===== src/rtl/fetch_unit.sv =====
// Instruction fetch stage: PC, valid/ready request issue to instruction memory and an in-order
// ring of {pc, instr} slots for decode, with redirect flush and stale-response discard.
module fetch_unit #(
  parameter logic [31:0] RESET_PC = 32'h0000_0000,
  parameter int unsigned DEPTH    = 2
) (
  input  logic        clk,
  input  logic        rst,
  input  logic        br_taken,
  input  logic [31:0] br_target,
  input  logic        jump_en,
  input  logic [31:0] jump_target,
  output logic        imem_req_valid,
  input  logic        imem_req_ready,
  output logic [31:0] imem_req_addr,
  input  logic        imem_rsp_valid,
  input  logic [31:0] imem_rsp_data,
  output logic        if_valid,
  input  logic        if_ready,
  output logic [31:0] if_instr,
  output logic [31:0] if_pc,
  output logic        misalign_err
);

  localparam int unsigned PW = $clog2(DEPTH);
  localparam int unsigned CW = PW + 1;
  // Back-to-back redirects can stack stale responses beyond DEPTH.
  localparam int unsigned DW = CW + 3;
  localparam logic [CW-1:0] DepthC = CW'(DEPTH);

  logic [31:0]   pc_q, pc_d;
  logic [PW-1:0] head_q, head_d, tail_q, tail_d;
  logic [CW-1:0] count_q, count_d, unfilled_q, unfilled_d;
  logic [DW-1:0] discard_q, discard_d;
  logic          misalign_q, misalign_d;
  logic [31:0]   slot_pc_q    [DEPTH];
  logic [31:0]   slot_instr_q [DEPTH];

  logic          redirect, alloc, pop, rsp_fill, rsp_drop;
  logic [31:0]   target;
  logic [CW-1:0] filled_cnt;
  logic [PW-1:0] fill_idx;

  always_comb begin
    redirect   = br_taken | jump_en;
    target     = br_taken ? br_target : jump_target;
    filled_cnt = count_q - unfilled_q;
    // Responses arrive in order, so the oldest unfilled slot sits just past the filled ones.
    fill_idx   = head_q + filled_cnt[PW-1:0];
    if_valid   = (filled_cnt != '0);
    if_instr   = slot_instr_q[head_q];
    if_pc      = slot_pc_q[head_q];
    pop        = if_valid & if_ready & ~redirect;
    // A pop frees a slot this cycle, letting a full ring keep one fetch per cycle.
    imem_req_valid = ~rst & ~redirect & ((count_q < DepthC) | pop);
    imem_req_addr  = pc_q;
    alloc      = imem_req_valid & imem_req_ready;
    rsp_drop   = imem_rsp_valid & (discard_q != '0);
    rsp_fill   = imem_rsp_valid & (discard_q == '0);
    misalign_err = misalign_q;
  end

  always_comb begin
    pc_d       = pc_q;
    head_d     = head_q;
    tail_d     = tail_q;
    count_d    = count_q;
    unfilled_d = unfilled_q;
    discard_d  = discard_q;
    misalign_d = 1'b0;
    if (redirect) begin
      pc_d       = {target[31:2], 2'b00};
      head_d     = tail_q;
      count_d    = '0;
      unfilled_d = '0;
      discard_d  = discard_q + DW'(unfilled_q) - DW'(imem_rsp_valid);
      misalign_d = (target[1:0] != 2'b00);
    end else begin
      if (alloc) begin
        pc_d   = pc_q + 32'd4;
        tail_d = tail_q + PW'(1);
      end
      if (pop) head_d = head_q + PW'(1);
      count_d    = count_q + CW'(alloc) - CW'(pop);
      unfilled_d = unfilled_q + CW'(alloc) - CW'(rsp_fill);
      discard_d  = discard_q - DW'(rsp_drop);
    end
  end

  always_ff @(posedge clk or posedge rst) begin
    if (rst) begin
      pc_q       <= RESET_PC;
      head_q     <= '0;
      tail_q     <= '0;
      count_q    <= '0;
      unfilled_q <= '0;
      discard_q  <= '0;
      misalign_q <= 1'b0;
      for (int i = 0; i < DEPTH; i++) begin
        slot_pc_q[i]    <= '0;
        slot_instr_q[i] <= '0;
      end
    end else begin
      pc_q       <= pc_d;
      head_q     <= head_d;
      tail_q     <= tail_d;
      count_q    <= count_d;
      unfilled_q <= unfilled_d;
      discard_q  <= discard_d;
      misalign_q <= misalign_d;
      if (alloc) slot_pc_q[tail_q] <= pc_q;
      if (rsp_fill) slot_instr_q[fill_idx] <= imem_rsp_data;
    end
  end

endmodule


===== config.mk =====
export PLATFORM = ihp-sg13g2
export DESIGN_NAME = fetch_unit
export DESIGN_NICKNAME = d
export VERILOG_FILES = /design/src/rtl/fetch_unit.sv
export SDC_FILE = /design/constraint.sdc
export NUM_CORES = 1
export LEC_CHECK = 0
export BUFFER_PORTS_ARGS = -buffer_cell sg13g2_buf_2
export CAP_MARGIN = 20
export CORE_ASPECT_RATIO = 1.1
export CORE_MARGIN = 30
export CORE_UTILIZATION = 40
export CTS_CLUSTER_SIZE = 7
export DETAILED_ROUTE_END_ITERATION = 6
export PLACE_DENSITY = 0.65
export SYNTH_ARGS = -nofsm -noshare
export SYNTH_HDL_FRONTEND = slang
export SYNTH_SLANG_ARGS = --single-unit

===== constraint.sdc =====
create_clock -name clk -period 4.2 [get_ports clk]
set_clock_uncertainty 0.15 [all_clocks]
set_input_delay 1.26 -clock clk [delete_from_list [all_inputs] [get_ports clk]]
set_output_delay 1.26 -clock clk [all_outputs]
set_load 0.02 [all_outputs]

==> metrics.txt, run 1 <==
Core Rows between 50 and 60; RSZ-0062 raised after global routing no; fin util 0.501; worst path required time about 2.8 ns; DR WL/cell ~35 um; post-CTS resize count 0; clock sink count roughly 170; CP startpoint kind primary input; routed vias/inst about 6.4; failing checks fanout limit; Post CTS Setup Buffer Count 0; power per cell area ~330 nW/um^2; clock root cell buf_8; commonest non-fill, non-tap cells in the layout buf_2 (198), mux2_1 (172), dfrbpq_1 (166); remaining global-route overflow 0; setup violators final 0; CP endpoint kind primary output; DRT iter0 DRCs ~340; grt Metal3 use 0.111; most used routing layer Metal2; max-fanout violation count 1; Period minus WS final about 3.2 ns; Yosys Warn Count 1; Critical Path Source br_taken; reg2reg start count_q[0]$_DFF_PP0_; # fillers around 2,100; setup TNS 0 ns; port bufs 197; Tapcells 0; Hold Crit Depth 2; largest net degree at the start of global routing 17; largest family of logic cells by synthesized area multiplexers; xor/xnor cell area share of the yosys netlist 0.0155; Die W between 200 and 250 um; wire length on Metal3 about 15,000 um; GRT Util Overall 0.0734; vias in the first global route about 7,000; hold_buf cts 0; crit path max fanout 7; Max-Cap Viols 0; Max Root-Sink Buffers 3; worst slew pin tran 0.654 ns; number of antenna violations at the first check in global routing 0; Synth area leaders dfrbpq_1 (54%), mux2_1 (21%), a22oi_1 (2.7%); fmax ~310 MHz; status finished, violations left; Synth top area share 0.542; DR vias 6,485; RR Endpoint slot_pc_q[42]$_DFFE_PP0P_; Register Area 8130 sq um; Fin. Hold Viols 0; DP Cell Count ~960; synthesized area around 15,000 sq um; Clock Latency Late Sink 0.37 ns; WS Path Type in -> out; GPL Wtd Cong between 0.5 and 0.6; placed wire-length estimate around 29,000 um; Post-Synthesis Cells between 700 and 800; multi-input logic area ~6200 sq um; Metal2 usage 0.190; Layout area overhead 23.3%; TritonCTS clock tree done; Pleak around 1300 nW; diode count 0; Synth Register Bits 166; die area 64,400 sq um; r2r setup slk approximately 2.1 ns; Simple-Gate Fraction of Synth Area 0.0939; Clock transition at path regs around 0.030 ns; first-pass iteration count of the detailed router 4; worst r2r path cells 8; HP Start slot_pc_q[9]$_DFFE_PP0P_; Layout Nets between 1,000 and 1,500; CORE AREA between 30,000 and 40,000 sq um; die height ~260 um; post-synthesis mux area share 0.211; crit share post-route 0.767; Final Max Tran Viols 0; Max rail drop VDD 0.00563 V; hold crit path type reg -> reg; Syn Area/Cell between 20 and 25 sq um; post-synthesis compound-gate area fraction 0.0950; Synth cell types 32; htree depth 5; TritonCTS Buffers around 50; Hold EP slot_pc_q[9]$_DFFE_PP0P_; sequential area share after synthesis 0.542; Global Route Metal4 Usage 0.00108; # IOs 202; commonest non-fill, non-tap cell in the layout buf_2; first-pass GRT wire length about 53,000 um; drt drc 0; total detailed-routing wirelength between 30,000 and 40,000 um; DRT antenna net count 0; Non-Filler Instances slightly above 1,000; post-synth top area cell dfrbpq_1; Starting Density 0.406; wl on Metal2 19,800 um; WL Metal4 between 900 and 1000 um; Pwr Total between 0.006 and 0.007 W; Arr. time, crit path ~1.8 ns; Slew headroom 0.739; layout cell share with drive strength beyond 1 0.250
through the flow:
step                      area (sq um)  hold WS [ns]  setup WS (ns)
after floorplan                  15000         0.113          0.906
after global placement           17000         0.122          0.982
after detailed placement         17000         0.127          0.969
after CTS                        18500         0.135          0.969
after global routing             18500         0.148          0.932
final                            18500         0.133          0.977
area by class of cell:
cell class	instances	area share
flip-flops and latches	166	0.440
clock inverters	6	0.00177
multi-input cells	478	0.337
inverters	24	0.00716
clock buffers	49	0.0813
repair buffers	286	0.132
tie cells	4	0.00157
worst max-delay path by stage:
stage	to	slack, ns	cells after the start
2_1_floorplan	imem_req_valid	0.91	4
3_3_place_gp	imem_req_valid	0.98	4
3_5_place_dp	imem_req_valid	0.97	4
4_1_cts	imem_req_valid	0.97	4
5_1_grt	imem_req_valid	0.93	4
6_report	imem_req_valid	0.98	4
kinds of logic after synthesis:
logic type	Yosys count
other	1
xor gates and xnor gates	16
and+or+nand+nor	153
muxes	174
buffers and inverters	81
DFF	166
AOI/OAI and AO/OA	135
report_power, final:
group / internal (W) / switching (W)
registers: 0.00286 / 0.000208
logic: 0.000723 / 0.000664
clock network: 0.00113 / 0.000518
total: 0.00471 / 0.00139
flip-flops by register name (all words and copies together), names as in the netlist, 2 cells and up:
signal and flops:
count_q 2, discard_q 5, slot_pc_q 60, unfilled_q 2
imem_req_addr 30, slot_instr_q 64
cell usage after synthesis (all sizes together):
cell / n
nor3: 11
or4: 3
nor2b: 4
nor4: 5
o21ai: 44
nand4: 18
a21o: 20
a22oi: 38
inv: 24
nand2b: 16
nor2: 15
a21oi: 22
and2: 9
buf: 57
mux2: 174
nand2: 39
or2: 5
tielo: 1
dfrbpq: 166
xor2: 6
or3: 2
and3: 3
and4: 3
xnor2: 10
a221oi: 11
nand3: 20
metal layers:
metal,part of all wire,vias to the layer above
Metal1,-,3332
Metal2,0.55,3028
Metal3,0.42,125
Metal4,0.026,0
Metal5,0,-
critical path, cell delays in order:
cell and delay, ns:
buf_2 0.10, or2_1 0.17, nor3_1 0.15, buf_2 0.14
No activity file was read; power rests on OpenSTA's default activity.
==> inputs of run 2 (changes only) <==
clock period = 2.9 ns   (was 4.2 ns; I/O delays follow)
==> metrics.txt, run 2 (same netlist as run 1, synthesis figures left out) <==
Starting Density 0.406 (unchanged); Die W 245 um (unchanged); TritonCTS Buffers 49 (unchanged); crit share post-route 0.853; hold_buf cts 0 (unchanged); CP startpoint kind flip-flop; Clock transition at path regs 0.03 ns (about the same); vias in the first global route 6,877 (-1.8%); Final Max Tran Viols 0 (unchanged); hold crit path type reg -> reg; largest net degree at the start of global routing 17 (unchanged); die height 263 um (unchanged); Max-Cap Viols 0 (unchanged); worst path required time 1.88 ns (-0.91 ns); port bufs 197 (unchanged); Layout Nets 1,121 (+0.81%); clock sink count 166 (unchanged); # fillers 2,053 (-1.3%); max-fanout violation count 1 (unchanged); die area 64,400 sq um (unchanged); Period minus WS final roughly 2.5 ns; Slew headroom 0.846 (+0.107); DR WL/cell 35.1 um (-0.28%); post-CTS resize count 0 (unchanged); fin util 0.504 (+0.00280); DR vias 6,524 (+0.60%); setup violators final 0 (unchanged); commonest non-fill, non-tap cell in the layout buf_2; CORE AREA 36,900 sq um (unchanged); TritonCTS clock tree done; WS Path Type reg -> out; setup TNS 0 ns (unchanged); CP endpoint kind primary output; Core Rows 53 (unchanged); htree depth 5 (unchanged); Post CTS Setup Buffer Count 0 (unchanged); Top reg by flops slot_instr_q; total detailed-routing wirelength 35,900 um (+0.61%); DRT iter0 DRCs 299 (-12%); Layout area overhead 24.0%; Tapcells 0 (unchanged); power per cell area 477 nW/um^2 (+44%); worst slew pin tran 0.386 ns (-0.268 ns); number of antenna violations at the first check in global routing 0 (unchanged); first-pass iteration count of the detailed router 5 (+1); placed wire-length estimate 29,000 um (+0.84%); DRT antenna net count 0 (unchanged); failing checks fanout limit; Largest register FFs 64 (unchanged); crit path max fanout 8 (+1); status finished, violations left; Clock Latency Late Sink 0.37 ns (about the same); # IOs 202 (unchanged); commonest non-fill, non-tap cells in the layout buf_2 (206), mux2_1 (172), dfrbpq_1 (166); RSZ-0062 raised after global routing no; fmax 404 MHz; Max rail drop VDD 0.00642 V (+14%); Pleak 1280 nW (about the same); Arr. time, crit path 1.45 ns (-0.36 ns); layout cell share with drive strength beyond 1 0.257 (+0.00759); remaining global-route overflow 0 (unchanged); GRT Util Overall 0.0734 (about the same); Fin. Hold Viols 0 (unchanged); drt drc 0 (unchanged); first-pass GRT wire length 52,400 um (-0.25%); Max Root-Sink Buffers 3 (unchanged); GPL Wtd Cong 0.544 (-0.26%); routed vias/inst 6.38 (-0.28%); clock root cell buf_8; diode count 0 (unchanged)
==> run 2: cell types whose count changed in the layout (fill, tap and decap cells not counted) <==
cell   before  now
buf_8      33   34
buf_2     198  206
buf_4       0    1
buf_1      88   87
==> run 2: critical path, cell delays in order, from the launching register on <==
cell      delay [ns]
dfrbpq_1        0.33
buf_2           0.22
buf_1           0.23
mux2_1          0.21
buf_2           0.11
==> run 2: final cells by class <==
class                           instances  area, sq um  area share
Clock buffer                           49         1500      0.0809
Clock inverter                          6         32.7     0.00176
Inverter                               24          132     0.00712
Multi-Input combinational cell        478         6230       0.335
Sequential cell                       166         8130       0.437
Tie cell                                4         29.0     0.00156
Timing Repair Buffer                  295         2540       0.137
==> run 2: final timing paths <==
check / slack, ns / depth (start not counted) / end / from
worst max-delay path: 0.43 / 4 / if_instr[0] / head_q$_DFFE_PP0P_
worst min-delay path: 0.13 / 2 / slot_pc_q[23]$_DFFE_PP0P_ / slot_pc_q[23]$_DFFE_PP0P_
min in group asynchronous: 0.78 / 3 / slot_instr_q[10]$_DFFE_PP0P_ / rst
max in group asynchronous: 1.22 / 5 / slot_pc_q[37]$_DFFE_PP0P_ / rst
worst min register to register: 0.13 / 2 / slot_pc_q[23]$_DFFE_PP0P_ / slot_pc_q[23]$_DFFE_PP0P_
worst max register to register: 0.87 / 7 / slot_pc_q[39]$_DFFE_PP0P_ / count_q[0]$_DFF_PP0_
==> run 2: layer usage <==
layer,share of wire,track usage,routed length [um]
Metal3,0.42,0.111,15000
Metal2,0.54,0.190,19400
Metal4,0.038,0.000539,1360
Metal5,0,0,0
==> run 2: stage by stage <==
stage / instance area (sq um) / setup slack, ns / total power [W] / hold WS, ns / std cells
6_report: 18600 / 0.425 / 0.00887 / 0.133 / 1022
5_1_grt: 18600 / 0.290 / 0.00925 / 0.140 / 1022
4_1_cts: 18600 / 0.375 / 0.00895 / 0.134 / 1022
3_5_place_dp: 17100 / 0.394 / 0.00654 / 0.127 / 967
3_3_place_gp: 17100 / 0.419 / 0.00651 / 0.121 / 967
2_1_floorplan: 15000 / 0.234 / 0.00573 / 0.113 / 729
==> run 2: power breakdown <==
group          internal (W)  switching, W
logic               0.00106      0.000972
registers           0.00414      0.000303
clock network       0.00164      0.000757
